**src/rtl/raid_pkg.sv**
```systemverilog
// Shared RAID5 controller types: sequencer states, sweep modes
// and the default geometry also used by the disk controller.
package raid_pkg;

    localparam int DEF_ADDR_W    = 11;
    localparam int DEF_NUM_DISKS = 4;

    localparam logic MODE_CLEAR   = 1'b0;
    localparam logic MODE_RESTORE = 1'b1;

    typedef enum logic [1:0] {
        IDLE,
        RUN,
        FINISH
    } seq_state_t;

endpackage

```
**src/rtl/raid_block_sequencer_if.sv**
```systemverilog
// Operation channel from the block sequencer to the per-disk
// access controller (valid/ready handshake plus payload).
interface raid_block_sequencer_if #(
    parameter int ADDR_W = 11,
    parameter int DISK_W = 2
);
    logic              op_valid;
    logic              op_ready;
    logic [ADDR_W-1:0] op_block;
    logic [DISK_W-1:0] op_disk;
    logic              op_wr;
    logic [DISK_W-1:0] parity_disk;

    modport master (
        output op_valid, op_block, op_disk, op_wr, parity_disk,
        input  op_ready
    );

    modport slave (
        input  op_valid, op_block, op_disk, op_wr, parity_disk,
        output op_ready
    );
endinterface

```
**src/rtl/raid_block_sequencer_disk_cursor.sv**
```systemverilog
// Per-block disk walker: ordered disk index with failed-disk skip,
// RESTORE write phase, last-op flag and rotating parity counter.
module disk_cursor
    import raid_pkg::*;
#(
    parameter int NUM_DISKS = DEF_NUM_DISKS,
    parameter int DISK_W    = $clog2(NUM_DISKS)
) (
    input  logic              clk,
    input  logic              n_rst,
    input  logic              load,
    input  logic              adv,
    input  logic              mode,
    input  logic [DISK_W-1:0] fail_disk,
    input  logic [DISK_W-1:0] parity_init,
    output logic [DISK_W-1:0] disk,
    output logic [DISK_W-1:0] parity,
    output logic              wr,
    output logic              last_op
);

    logic              mode_q, mode_d;
    logic              wr_q, wr_d;
    logic [DISK_W-1:0] fail_q, fail_d;
    logic [DISK_W-1:0] disk_q, disk_d;
    logic [DISK_W-1:0] par_q, par_d;
    logic [DISK_W-1:0] first;
    logic [DISK_W:0]   cand;

    // Next read candidate, stepping over the disk being rebuilt
    always_comb begin
        first = '0;
        if (mode_q == MODE_RESTORE && fail_q == '0) begin
            first = DISK_W'(1);
        end
        cand = {1'b0, disk_q} + (DISK_W+1)'(1);
        if (cand == {1'b0, fail_q}) begin
            cand = cand + (DISK_W+1)'(1);
        end
        if (mode_q == MODE_RESTORE) begin
            last_op = wr_q;
        end else begin
            last_op = (disk_q == DISK_W'(NUM_DISKS - 1));
        end
    end

    always_comb begin
        mode_d = mode_q;
        fail_d = fail_q;
        disk_d = disk_q;
        par_d  = par_q;
        wr_d   = wr_q;
        if (load) begin
            mode_d = mode;
            fail_d = fail_disk;
            wr_d   = (mode == MODE_CLEAR);
            disk_d = '0;
            if (mode == MODE_RESTORE && fail_disk == '0) begin
                disk_d = DISK_W'(1);
            end
            par_d = parity_init;
        end else if (adv) begin
            if (last_op) begin
                disk_d = first;
                wr_d   = (mode_q == MODE_CLEAR);
                if (par_q == '0) begin
                    par_d = DISK_W'(NUM_DISKS - 1);
                end else begin
                    par_d = par_q - DISK_W'(1);
                end
            end else if (mode_q == MODE_CLEAR) begin
                disk_d = disk_q + DISK_W'(1);
            end else if (cand < (DISK_W+1)'(NUM_DISKS)) begin
                disk_d = cand[DISK_W-1:0];
            end else begin
                disk_d = fail_q;
                wr_d   = 1'b1;
            end
        end
    end

    always_ff @(posedge clk or negedge n_rst) begin
        if (!n_rst) begin
            mode_q <= MODE_CLEAR;
            fail_q <= '0;
            disk_q <= '0;
            par_q  <= '0;
            wr_q   <= 1'b0;
        end else begin
            mode_q <= mode_d;
            fail_q <= fail_d;
            disk_q <= disk_d;
            par_q  <= par_d;
            wr_q   <= wr_d;
        end
    end

    assign disk   = disk_q;
    assign parity = par_q;
    assign wr     = wr_q;

endmodule

```
**src/rtl/raid_block_sequencer.sv**
```systemverilog
// Clear/restore sweep sequencer: walks blocks start..last and
// issues one disk operation per handshake on the op channel.
module raid_block_sequencer
    import raid_pkg::*;
#(
    parameter int ADDR_W    = DEF_ADDR_W,
    parameter int NUM_DISKS = DEF_NUM_DISKS,
    parameter int DISK_W    = $clog2(NUM_DISKS)
) (
    input  logic              clk,
    input  logic              n_rst,
    input  logic              start,
    input  logic              abort,
    input  logic              mode,
    input  logic [ADDR_W-1:0] start_block,
    input  logic [ADDR_W-1:0] last_block,
    input  logic [DISK_W-1:0] fail_disk,
    raid_block_sequencer_if.master op,
    output logic              busy,
    output logic              done,
    output logic              aborted,
    output logic              range_err
);

    seq_state_t        state_q, state_d;
    logic [ADDR_W-1:0] block_q, block_d;
    logic [ADDR_W-1:0] last_q, last_d;
    logic              abt_q, abt_d;
    logic              rng_q, rng_d;
    logic              load, adv, last_op;
    logic [DISK_W-1:0] parity_init;

    // Parity sits on the highest disk for block 0 and rotates down
    assign parity_init = DISK_W'(ADDR_W'(NUM_DISKS - 1)
                         - (start_block % ADDR_W'(NUM_DISKS)));

    always_comb begin
        state_d = state_q;
        block_d = block_q;
        last_d  = last_q;
        abt_d   = abt_q;
        rng_d   = rng_q;
        load    = 1'b0;
        adv     = 1'b0;
        unique case (state_q)
            IDLE: begin
                if (start) begin
                    abt_d = 1'b0;
                    if (start_block <= last_block) begin
                        state_d = RUN;
                        block_d = start_block;
                        last_d  = last_block;
                        rng_d   = 1'b0;
                        load    = 1'b1;
                    end else begin
                        state_d = FINISH;
                        rng_d   = 1'b1;
                    end
                end
            end
            RUN: begin
                adv = op.op_ready;
                if (op.op_ready && last_op) begin
                    if (block_q == last_q) begin
                        state_d = FINISH;
                    end else begin
                        block_d = block_q + ADDR_W'(1);
                    end
                end
                if (abort) begin
                    state_d = FINISH;
                    abt_d   = 1'b1;
                end
            end
            FINISH: state_d = IDLE;
            default: state_d = IDLE;
        endcase
    end

    always_ff @(posedge clk or negedge n_rst) begin
        if (!n_rst) begin
            state_q <= IDLE;
            block_q <= '0;
            last_q  <= '0;
            abt_q   <= 1'b0;
            rng_q   <= 1'b0;
        end else begin
            state_q <= state_d;
            block_q <= block_d;
            last_q  <= last_d;
            abt_q   <= abt_d;
            rng_q   <= rng_d;
        end
    end

    disk_cursor #(
        .NUM_DISKS(NUM_DISKS),
        .DISK_W   (DISK_W)
    ) u_cursor (
        .clk        (clk),
        .n_rst      (n_rst),
        .load       (load),
        .adv        (adv),
        .mode       (mode),
        .fail_disk  (fail_disk),
        .parity_init(parity_init),
        .disk       (op.op_disk),
        .parity     (op.parity_disk),
        .wr         (op.op_wr),
        .last_op    (last_op)
    );

    assign op.op_valid = (state_q == RUN);
    assign op.op_block = block_q;
    assign busy        = (state_q == RUN);
    assign done        = (state_q == FINISH);
    assign aborted     = done & abt_q;
    assign range_err   = done & rng_q;

endmodule

```
**src/flat_wrapper.sv**
```systemverilog
// flat-port wrapper written by rule: the top's interface ports become plain ports
module raid_block_sequencer_flat import raid_pkg::*;
#(
    parameter int ADDR_W    = DEF_ADDR_W,
    parameter int NUM_DISKS = DEF_NUM_DISKS,
    parameter int DISK_W    = $clog2(NUM_DISKS)
)
  (clk, n_rst, start, abort, mode, start_block, last_block, fail_disk, busy, done, aborted, range_err, op_op_valid, op_op_block, op_op_disk, op_op_wr, op_parity_disk, op_op_ready);
  raid_block_sequencer_if #(.ADDR_W(ADDR_W), .DISK_W(DISK_W)) op_i ();
  input  logic clk;
  input  logic n_rst;
  input  logic start;
  input  logic abort;
  input  logic mode;
  input  logic [ADDR_W-1:0] start_block;
  input  logic [ADDR_W-1:0] last_block;
  input  logic [DISK_W-1:0] fail_disk;
  output logic busy;
  output logic done;
  output logic aborted;
  output logic range_err;
  output wire logic [$bits(op_i.op_valid)-1:0] op_op_valid;
  output wire logic [$bits(op_i.op_block)-1:0] op_op_block;
  output wire logic [$bits(op_i.op_disk)-1:0] op_op_disk;
  output wire logic [$bits(op_i.op_wr)-1:0] op_op_wr;
  output wire logic [$bits(op_i.parity_disk)-1:0] op_parity_disk;
  input wire logic [$bits(op_i.op_ready)-1:0] op_op_ready;
  assign op_op_valid = op_i.op_valid;
  assign op_op_block = op_i.op_block;
  assign op_op_disk = op_i.op_disk;
  assign op_op_wr = op_i.op_wr;
  assign op_parity_disk = op_i.parity_disk;
  assign op_i.op_ready = op_op_ready;
  raid_block_sequencer #(.ADDR_W(ADDR_W), .NUM_DISKS(NUM_DISKS), .DISK_W(DISK_W)) u_core (.clk(clk), .n_rst(n_rst), .start(start), .abort(abort), .mode(mode), .start_block(start_block), .last_block(last_block), .fail_disk(fail_disk), .op(op_i), .busy(busy), .done(done), .aborted(aborted), .range_err(range_err));
endmodule
```
**config.mk**
```make
export PLATFORM = ihp-sg13g2
export DESIGN_NAME = raid_block_sequencer_flat
export DESIGN_NICKNAME = d
export VERILOG_FILES = /design/src/rtl/raid_pkg.sv /design/src/rtl/raid_block_sequencer_if.sv /design/src/rtl/raid_block_sequencer_disk_cursor.sv /design/src/rtl/raid_block_sequencer.sv /design/src/flat_wrapper.sv
export SDC_FILE = /design/constraint.sdc
export NUM_CORES = 1
export LEC_CHECK = 0
export BUFFER_PORTS_ARGS = -buffer_cell sg13g2_buf_2
export CAP_MARGIN = 10
export CORE_UTILIZATION = 57
export CTS_BUF_LIST = sg13g2_buf_8
export CTS_CLUSTER_SIZE = 6
export DETAILED_ROUTE_END_ITERATION = 12
export PLACE_DENSITY = 0.84
export SLEW_MARGIN = 20
export SYNTH_ARGS = -nofsm -noshare
export SYNTH_HDL_FRONTEND = slang
export SYNTH_SLANG_ARGS = --single-unit
export TNS_END_PERCENT = 10
```
**constraint.sdc**
```tcl
create_clock -name clk -period 2.05 [get_ports clk]
set_clock_uncertainty 0.2 [all_clocks]
set_input_delay 0.1025 -clock clk [delete_from_list [all_inputs] [get_ports clk]]
set_output_delay 0.1025 -clock clk [all_outputs]
set_load 0.02 [all_outputs]
```
# Word level (Yosys, flattened, before mapping)
# Cells that the tools add are included.
# W data, S select, Z words.
# word_totals
reg_bits	34
latch_bits	0
ramBits	0
romBits	0
in_bits	30
mem_count	0
# op_classes
addsub	6
mul	0
n_div	0
order_cmp	2
n_eq_ne	13
shifts	0
mux	37
bitwise_logic	4
reduce_logical	18
# op_table
cell	count
$mux W11	4
$mux W2	14
$pmux W11 S2	1
$mux W1	15
$reduce_and A3 Y1	4
$add A11 B1 Y11 const B	1
$eq A11 B11 Y1	1
$le A11 B11 Y1	1
$logic_not A2 Y1	4
$ne A2 B2 Y1 const B	3
$ne A3 B2 Y1 const B	2
$reduce_bool A2 Y1	3
$reduce_and A5 Y1	1
$eq A2 B2 Y1 const B	2
$ne A2 B1 Y1 const B	2
$pmux W2 S2	1
$reduce_and A2 Y1	2
$add A2 B1 Y3 const B	1
$add A3 B1 Y3 const B	1
$eq A3 B2 Y1	1
$logic_and A1 B1 Y1	3
$lt A3 B3 Y1 const B	1
$mux W3	1
$ne A3 B1 Y1 const B	1
8 further kinds	10

# Longest topological paths before layout
# Gate-level depths: netlist of run 1.
# depth
word_depth	9
mapped_depth	10
ltp_nobuf	8

# Hierarchy
# From an unflattened synthesis of run 1, not the netlist that was laid out.
# unflattened
hier_cells	269
area_unflattened_um2	4044.1
# modules_own_cells
mod	n_inst	cells_per_inst	area_each_um2	seq_area_each_um2
raid_block_sequencer	1	208	3115.2	1273.7
disk_cursor	1	61	928.9	391.9

# Least setup slack after synthesis of run 1
# Ideal clock, no wire load.
# synth_timing
path_kind	register to register
from	reg u_core.block_q[0], in the netlist u_core.op.op_block[0]
to	reg u_core.block_q[10], in the netlist u_core.op.op_block[10]
arrival_ps	1256
required_ps	1721
setup_slack_ps	466
stages_incl_launch_ff	9
n_path_buf	1
cell_sequence	dfrbpq_1 buf_1 and4_1 and2_1 and2_1 and4_1 nand4_1 o21ai_1 a21oi_1
# synth_between
elab_chain_cells	4
# synth_lines
element	line_no	text
start: declaration	raid_block_sequencer.sv:26	logic [ADDR_W-1:0] block_q, block_d;
start signal: assignment	raid_block_sequencer.sv:89	block_q <= block_d;
$add A11 B1 Y11	raid_block_sequencer.sv:67	block_d = block_q + ADDR_W'(1);
$mux W11	raid_block_sequencer.sv:64	if (block_q == last_q) begin
$mux W11	raid_block_sequencer.sv:63	if (op.op_ready && last_op) begin
$pmux W11 S2	raid_block_sequencer.sv:45	unique case (state_q)
# Parallel ways exist; a longest one is shown, timed or not. The select of a mux whose other input is x is not followed.
# A chain may end at the register's enable or synchronous reset.

# Final worst setup path of run 1
# layout_timing
from	in start_block[5]
to	reg u_core.block_q[0], in the netlist u_core.op.op_block[0]
# layout_between
elab_chain_cells	3
# layout_lines
element	line_no	text
start: declaration	flat_wrapper.sv:15	input logic [ADDR_W-1:0] start_block;
$le A11 B11 Y1	raid_block_sequencer.sv:49	if (start_block <= last_block) begin
$ne A2 B1 Y1 (no line)	--	
$reduce_and A5 Y1 (no line)	--	
# No other way between the ends.

==> results_dict.tcl, run 1 <==
set metrics [dict create \
    ir_worst_vdd_mv 3.18 \
    nets 382 \
    clk_pin_slew_ps 20 \
    layout_common_cells "53 x buf_2, 34 x dfrbpq_1, 30 x o21ai_1" \
    hold_start "op_op_ready" \
    cts_max_path_buffers 2 \
    start_util_pct 59.9 \
    crit_type "in2reg" \
    finalHoldViolCount 0 \
    slowest_delay_ps 370 \
    tns_ps 0 \
    finalCritPeriodShare_pct 95.8 \
    die_h_um 118 \
    ant_nets 0 \
    drive_gt1_share_pct 17.7 \
    dp.final_hpwl_mm 6.46 \
    die_w_um 118 \
    rsz0062_at_grt "false" \
    crit_path_cell_trace "dlygate4sd3_1 -> buf_2 -> xnor2_1 -> nand4_1 -> nor4_1 -> nor3_1 -> a221oi_1 -> buf_2 -> buf_1 -> mux2_1" \
    cts_buffers 9 \
    status "complete, no violations" \
    firstDrtPassIters 4 \
    required_ps 1900 \
    grt_overflow 0 \
    yosys_warnings 1 \
    reg2reg_from "u_core.op.op_block[1]" \
    regToRegEndpoint "u_core.op.op_block[0]" \
    worst-path-buf-inv 4 \
    routed_wl_mm 9.17 \
    maxCapViolations 0 \
    rows 21 \
    syn_area_per_cell_um2 15.3 \
    synth_area_um2 3930 \
    regArea_um2 1670 \
    whs_endpoint "u_core.state_q[0]" \
    rr_worst_depth 8 \
    min_path_cells 4 \
    slew_headroom_pct 89.1 \
    antenna_found_initial 0 \
    whs_ps 39.1 \
    htree_levels 3 \
    crit_path_frequent_cell "buf_2" \
    synth_cell_types 26 \
    grt_pass1_vias 2210 \
    setup_viol 0 \
    ios 51 \
    critPathArrivalTime_ps 1810 \
    core_um2 6550 \
    synth_seq_area_share_pct 42.4 \
    die_area_um2 13900 \
    cp_slowest_cell "dlygate4sd3_1" \
    portBuffers 50 \
    gp_congestion 0.492 \
    power_leakage_nw 134 \
    post_drt_wl_per_cell_um 25.8 \
    tap_cells 0 \
    synth_nets 286 \
    cts_tree "done" \
    vias 2255 \
    cp-end-kind "flop" \
    final_common_cell "buf_2" \
    fillCellCount 263 \
    drc 0 \
    grt_pass1_wl_mm 14.5 \
    fin_util_pct 78.1 \
    antenna_cells 0 \
    via_per_inst 6.33 \
    rrSetupSlack_ps 280 \
    multiInputGateArea_um2 2060 \
    cp-start-kind "primary input" \
    syn2layout_area_growth_pct 30.3 \
    critical_path.top_delay_family "buffers and inverters" \
    path_max_fanout 5 \
    drtIter0Drc 206 \
    clock_latency_ps 170 \
    clock_sinks 34 \
    p_per_area_nw_per_um2 626 \
    synth_seq_cells 34 \
    crit_start "start_block[5]" \
    hold_path_class "in2reg" \
    worstMarginPinSlew_ps 274 \
    period_minus_slack_ps 1960 \
    track_usage_pct 9.38 \
    root_buffer "buf_8" \
    grt_max_degree 9 \
    drv_fanout 0 \
    netlist_instances 256 \
    max_freq_mhz 509 \
    maxSlewViolCount 0 \
]
[kinds of logic (layout without fill, tap and decap cells)]
group / count (synthesis) / in the layout / share of synthesized area (%)
AOI/OAI and AO/OA: 67 / 67 / 17.0
and+or+nand+nor: 91 / 91 / 20.8
muxes: 17 / 17 / 7.85
DFF: 34 / 34 / 42.4
buffers and inverters: 29 / 129 / 5.22
xor gates and xnor gates: 18 / 18 / 6.65
[worst max-delay path by stage]
stage / to / slack [ps] / depth (start not counted)
6_report: u_core.op.op_block[0] / 90 / 10
5_1_grt: u_core.op.op_block[8] / 1 / 11
4_1_cts: u_core.op.op_block[0] / 70 / 10
3_5_place_dp: u_core.op.op_block[5] / 250 / 10
3_3_place_gp: u_core.op.op_block[0] / 310 / 9
2_1_floorplan: u_core.op.op_block[10] / 470 / 8
[worst min-delay path, delay by kind of cell]
family / cells / cell delay (ps)
buf+inv: 1 / 80
simple gates: 2 / 80
compound gates: 1 / 80
[report_power, final]
part,switching [mW],internal [mW]
registers,0.216,1.34
logic,0.590,0.540
clock network,0.192,0.330
total,0.998,2.21
[synth_stat cells, drive strengths merged]
cell type | number | area (um^2)
nor3 | 4 | 36.3
nor2b | 4 | 36.3
a21o | 5 | 63.5
buf | 11 | 107
nand2 | 20 | 145
xnor2 | 7 | 102
mux2 | 17 | 308
inv | 18 | 98.0
nand3 | 8 | 72.6
nand2b | 15 | 136
a22oi | 9 | 97.6
dfrbpq | 34 | 1670
nand4 | 6 | 65.3
o21ai | 30 | 272
and2 | 8 | 72.6
xor2 | 11 | 160
nor2 | 10 | 72.6
nor4 | 5 | 54.4
a21oi | 18 | 163
or2 | 5 | 45.4
and4 | 3 | 43.5
a221oi | 5 | 72.6
nand3b | 3 | 38.1
[state kept, by name, indices dropped and copies added (netlist names)]
| signal | count |
|---|---|
| u_core.last_q | 11 |
| u_core.op.op_block | 11 |
| u_core.u_cursor.wr | 1 |
| u_core.u_cursor.mode_q | 1 |
| u_core.u_cursor.disk | 2 |
| u_core.state_q | 2 |
| u_core.abt_q | 1 |
| u_core.u_cursor.parity | 2 |
| u_core.u_cursor.fail_q | 2 |
| u_core.rng_q | 1 |
[layout make-up]
class	count	share of cell area (%)
clock inverters	6	0.638
multi-input cells	193	40.2
flip-flops and latches	34	32.5
repair buffers	96	20.6
clock buffers	9	4.15
inverters	18	1.91
[metal layers]
metal / vias up / GRT usage [%] / wire [um]
Metal1: 1126 / - / -
Metal2: 1029 / 25.4 / 4930
Metal3: 97 / 13.4 / 3690
Metal4: 3 / 0.205 / 529
Metal5: - / 0 / 12
[what timing repair did]
item,4_1_cts,5_1_grt
hold endpoints to repair,32,0
setup endpoints to repair,0,10
setup buffers,0,1
hold buffers,27,0
gates resized for setup,0,2
[through the flow]
stage	power (mW)	std cells	area (um^2)	worst slack, ps
floorplan	2.26	256	3930	466
detailed placement	2.62	313	4420	253
CTS	3.19	355	5110	70.2
global route	3.39	356	5120	1.08
finish	3.20	356	5120	85.1
global placement	2.60	313	4420	306
No activity file was read; power rests on OpenSTA's default activity.
==> run 2, diff against run 1 <==
==> constraint.sdc (replaced) <==
create_clock -name clk -period 2.1 [get_ports clk]
set_clock_uncertainty 0.2 [all_clocks]
set_input_delay 0.105 -clock clk [delete_from_list [all_inputs] [get_ports clk]]
set_output_delay 0.105 -clock clk [all_outputs]
set_load 0.02 [all_outputs]
==> run 2 against run 1 <==
  * Hold slack worse by 22 ps
  * Combinational power fell by 4%
  * Count of clock-buffer cells in the layout stayed put
  * Sequential share of layout area increased by 0.38 points
  * Via count shrank 5.0%
  * Design area decreased by 1.2%
  * Global-route usage is 0.71 points lower
  * Core utilization shrank 0.91 points
  * Power fell by 3.4%
  * Largest cell class unchanged
==> results_dict.tcl, run 2 (same netlist as run 1, synthesis figures left out) <==
set metrics [dict create \
    status "complete, no violations" \
    drive_gt1_share_pct 17.6 \
    cts_buffers 9 \
    metal2_length_mm 4.52 \
    maxCapViolations 0 \
    antenna_found_initial 0 \
    die_w_um 118 \
    wl_metal3_mm 3.36 \
    ios 51 \
    cts_tree "done" \
    syn2layout_area_growth_pct 28.8 \
    cp-end-kind "flop" \
    maxUsedRoutingLayer "Metal4" \
    grt_pass1_wl_mm 13.5 \
    tap_cells 0 \
    cp-start-kind "primary input" \
    whs_ps 17.2 \
    hold_path_class "in2reg" \
    ant_nets 0 \
    grt_max_degree 9 \
    post_drt_wl_per_cell_um 23.5 \
    grt_overflow 0 \
    portBuffers 50 \
    fillCellCount 274 \
    worstMarginPinSlew_ps 271 \
    rows 21 \
    start_util_pct 59.9 \
    firstDrtPassIters 4 \
    layout_common_cells "52 x buf_2, 34 x dfrbpq_1, 30 x o21ai_1" \
    setup_ws_ps 99.3 \
    grt_pass1_vias 2162 \
    cts_max_path_buffers 2 \
    antenna_cells 0 \
    htree_levels 3 \
    gp_congestion 0.491 \
    path_max_fanout 6 \
    p_per_area_nw_per_um2 612 \
    power_leakage_nw 134 \
    fin_cells 353 \
    maxSlewViolCount 0 \
    routed_wl_mm 8.29 \
    setup_viol 0 \
    finalHoldViolCount 0 \
    ir_worst_vdd_mv 5.95 \
    slew_headroom_pct 89.2 \
    vias 2142 \
    max_freq_mhz 500 \
    required_ps 1930 \
    placed_cells 313 \
    drtIter0Drc 223 \
    metal4_length_um 416 \
    critPathArrivalTime_ps 1840 \
    finalCritPeriodShare_pct 95.3 \
    nets 379 \
    core_um2 6550 \
    crit_type "in2reg" \
    drc 0 \
    root_buffer "buf_8" \
    final_common_cell "buf_2" \
    via_per_inst 6.07 \
    tns_ps 0 \
    clock_latency_ps 170 \
    clock_sinks 34 \
    preCtsSetupSlack_ps 300 \
    clk_pin_slew_ps 30 \
    track_usage_pct 8.67 \
    period_minus_slack_ps 2000 \
    dp.final_hpwl_mm 6.45 \
    cts.repair.resized 0 \
    drv_fanout 0 \
    die_h_um 118 \
    die_area_um2 13900 \
]
[run 2: changes by cell type in the layout (fill, tap and decap cells not counted)]
cell           before  now
buf_1              15   17
dlygate4sd3_1      27   23
buf_2              53   52
[run 2: layer usage]
layer   global-route usage (%)  vias to the layer above
Metal1                       -                     1116
Metal2                    23.4                      946
Metal3                    12.6                       80
Metal4                       0                        0
Metal5                       0                        -
[run 2: critical path, stage by stage]
cell	delay (ps)
dlygate4sd3_1	370
buf_2	90
xnor2_1	80
nand4_1	210
nor4_1	230
nor3_1	90
a221oi_1	190
buf_2	150
buf_1	150
o21ai_1	70
a22oi_1	100
[run 2: cell type report]
class / instances / area [um^2] / share of cell area (%)
clock inverter: 6 / 32.7 / 0.645
multi-input combinational: 193 / 2060 / 40.7
clock buffer: 9 / 212 / 4.20
inverter: 18 / 98.0 / 1.94
sequential: 34 / 1670 / 32.9
timing repair buffer: 93 / 994 / 19.6
[run 2: final timing paths]
| check | start | endpoint | slack, ps | depth (start not counted) |
|---|---|---|---|---|
| min in group asynchronous | n_rst | u_core.last_q[2] | 310 | 2 |
| max in group asynchronous | n_rst | u_core.op.op_block[9] | 860 | 4 |
| hold / removal | start_block[7] | u_core.op.op_block[7] | 20 | 4 |
| setup reg to reg | u_core.u_cursor.disk[1] | u_core.op.op_block[5] | 340 | 8 |
| hold reg to reg | u_core.abt_q | u_core.abt_q | 100 | 2 |
| setup / recovery | last_block[10] | u_core.op.op_block[5] | 100 | 11 |
[run 2: through the flow]
stage                     cell area, um^2  util [%]  total power [mW]
after floorplan                      3930         -              2.20
after global placement               4420      67.5              2.54
after detailed placement             4420      67.5              2.56
after CTS                            5040      77.0              3.10
after global routing                 5060      77.2              3.28
final                                5060      77.2              3.10
[run 2: what timing repair did]
action                                  4_1_cts  5_1_grt
hold buffers                                 23        0
setup buffers                                 0        2
endpoints found under the setup margin        0       10
endpoints found under the hold margin        28        0
[run 2: power by group]
| part | total (mW) | internal (mW) | switching [mW] |
|---|---|---|---|
| Combinational | 1.09 | 0.526 | 0.568 |
| Clock | 0.504 | 0.322 | 0.182 |
| Sequential | 1.50 | 1.30 | 0.195 |
==> run 3, diff against run 2 <==
--- a/config.mk
+++ b/config.mk
@@ -5,13 +5,14 @@
 export SDC_FILE = /design/constraint.sdc
 export NUM_CORES = 1
 export LEC_CHECK = 0
+export ABC_AREA = 1
 export BUFFER_PORTS_ARGS = -buffer_cell sg13g2_buf_2
 export CAP_MARGIN = 10
 export CORE_UTILIZATION = 57
 export CTS_BUF_LIST = sg13g2_buf_8
 export CTS_CLUSTER_SIZE = 6
 export DETAILED_ROUTE_END_ITERATION = 12
-export PLACE_DENSITY = 0.84
+export PLACE_DENSITY = 0.83
 export SLEW_MARGIN = 20
 export SYNTH_ARGS = -nofsm -noshare
 export SYNTH_HDL_FRONTEND = slang
==> run 3 against run 2 <==
  * Via count up 2.2%
  * Critical path type unchanged
  * Power down 1.8%
  * Die area up 1.5%
  * Wire length up 2.4%
  * Highest routed layer unchanged
  * Global-route usage up 0.11 points
  * Critical endpoint is now u_core.u_cursor.wr
  * Count of clock-buffer cells in the layout unchanged
  * Hold slack worse by 7.9 ps
==> results_dict.tcl, run 3 <==
set metrics [dict create \
    worstMarginPinSlew_ps 246 \
    maxCapViolations 0 \
    cts_max_path_buffers 2 \
    synth_cell_types 31 \
    slew_headroom_pct 90.2 \
    synth_top_cell_by_area "dfrbpq_1" \
    cp-start-kind "primary input" \
    drive_gt1_share_pct 20.5 \
    post_drt_wl_per_cell_um 21.7 \
    power_leakage_nw 131 \
    metal4_length_um 195 \
    die_area_um2 14100 \
    metal2_length_mm 4.67 \
    yosys-top-cells-area "dfrbpq_1 42%, nand2_1 11%, o21ai_1 7.2%, inv_1 5.2%, nor2_1 4.9%" \
    required_ps 1940 \
    p_per_area_nw_per_um2 603 \
    root_buffer "buf_8" \
    ir_worst_vdd_mv 9.97 \
    htree_levels 3 \
    critPathArrivalTime_ps 1840 \
    cp-end-kind "flop" \
    die_h_um 119 \
    netlist_instances 297 \
    path_max_fanout 8 \
    routed_wl_mm 8.49 \
    nets 417 \
    start_util_pct 60.5 \
    rows 21 \
    finalHoldViolCount 0 \
    syn_area_per_cell_um2 13.5 \
    antenna_cells 0 \
    crit_type "in2reg" \
    firstDrtPassIters 4 \
    clock_latency_ps 170 \
    ios 51 \
    portBuffers 50 \
    crit_path_cell_trace "dlygate4sd3_1 -> buf_2 -> inv_1 -> a22oi_1 -> nand4_1 -> nor4_2 -> nand3_1 -> buf_4 -> nand2_2 -> nand2_2 -> buf_1 -> nor2_1 -> a21oi_1 -> a21oi_1" \
    tap_cells 0 \
    syn2layout_area_growth_pct 25.6 \
    synth_seq_area_share_pct 41.5 \
    clock_sinks 34 \
    grt_pass1_vias 2307 \
    synth_ff_type "dfrbpq_1" \
    placed_cells 355 \
    wl_metal3_mm 3.63 \
    max_freq_mhz 501 \
    synth_most_common_cell "nand2_1" \
    grt_pass1_wl_mm 14.1 \
    synth_top_area_share_pct 41.5 \
    grt_max_degree 9 \
    layout_common_cells "59 x nand2_1, 52 x buf_2, 44 x inv_1" \
    ys_top_cells_by_count "59 x nand2_1, 38 x inv_1, 34 x dfrbpq_1" \
    fillCellCount 319 \
    fin_cells 391 \
    drtIter0Drc 176 \
    dp.final_hpwl_mm 6.52 \
    track_usage_pct 8.78 \
    synth_area_um2 4010 \
    synth_nets 327 \
    whs_ps 9.26 \
    cp_slowest_cell "dlygate4sd3_1" \
    clk_pin_slew_ps 30 \
    finalCritPeriodShare_pct 95.0 \
    yosys_warnings 1 \
    antenna_found_initial 0 \
    gp_congestion 0.487 \
    setup_viol 0 \
    fin_util_pct 76.0 \
    die_w_um 119 \
    grt_overflow 0 \
    vias 2189 \
    slowest_delay_ps 340 \
    final_common_cell "nand2_1" \
    period_minus_slack_ps 1990 \
    cts_tree "done" \
    via_per_inst 5.60 \
    core_um2 6630 \
    drc 0 \
    synth_seq_cells 34 \
    maxSlewViolCount 0 \
    status "complete, no violations" \
    rsz0062_at_grt "true" \
    drv_fanout 0 \
    ant_nets 0 \
    hold_path_class "in2reg" \
    cts_buffers 9 \
    finalPower_mw 3.04 \
]
## run 3: changes by cell type after synthesis, moves of 6 or more
cell,delta
and2_1,-8
nand2b_1,-12
nand2_1,+39
nor2_1,+17
inv_1,+20
mux2_1,-15
xnor2_1,+6
nand3_1,+7
## run 3: layout make-up
cell class | instances | area [um^2] | share of cell area, %
repair buffers | 88 | 922 | 18.3
inverters | 41 | 229 | 4.54
clock buffers | 9 | 212 | 4.21
clock inverters | 6 | 32.7 | 0.648
flip-flops and latches | 34 | 1670 | 33.0
multi-input cells | 213 | 1980 | 39.3
## run 3: stage by stage
step                worst slack (ps)  setup TNS (ps)  area [um^2]
finish                           106               0         5040
global placement                 306               0         4450
global route                   -31.1           -31.1         5040
floorplan                        589               0         4010
detailed placement               263               0         4450
CTS                             57.1               0         5020
## run 3: what timing repair did
| action | 4_1_cts | 5_1_grt |
|---|---|---|
| setup buffers | 0 | 1 |
| hold buffers | 20 | 0 |
| endpoints found under the setup margin | 0 | 9 |
| resized for setup | 0 | 2 |
| hold endpoints to repair | 26 | 0 |
## run 3: layer usage
metal   vias up  track usage [%]  share of wire, %
Metal1     1166                -                 -
Metal2      978             22.8                55
Metal3       45             13.3                43
Metal4        0            0.101               2.3
Metal5        -                0                 0
## run 3: critical path: cells and delay by family
| family | cells | cell delay [ps] |
|---|---|---|
| buffers and inverters | 5 | 750 |
| and+or+nand+nor | 6 | 690 |
| AOI/OAI and AO/OA | 3 | 280 |
## run 3: cell families (layout without fill, tap and decap cells)
group,after synthesis,in the layout,share of synthesized area [%]
AOI/OAI and AO/OA,58,58,13.6
xor gates and xnor gates,19,19,6.87
buffers and inverters,50,144,9.14
DFF,34,34,41.5
muxes,2,2,0.905
and+or+nand+nor,134,134,28.0
## run 3: worst paths after layout
check | start | end | slack [ps] | cells past startpoint
max | last_block[7] | u_core.u_cursor.wr | 110 | 14
min | start_block[1] | u_core.u_cursor.parity[1] | 9 | 4
max reg2reg | u_core.op.op_block[3] | u_core.op.op_block[5] | 370 | 9
min reg2reg | u_core.rng_q | u_core.rng_q | 100 | 2
max in group asynchronous | n_rst | u_core.last_q[4] | 790 | 4
min in group asynchronous | n_rst | u_core.u_cursor.mode_q | 320 | 2
## run 3: where the power goes
| part | internal (mW) | total [mW] | switching, mW |
|---|---|---|---|
| registers | 1.30 | 1.49 | 0.192 |
| logic | 0.444 | 1.04 | 0.594 |
| clock network | 0.323 | 0.511 | 0.188 |
| total | 2.07 | 3.04 | 0.974 |
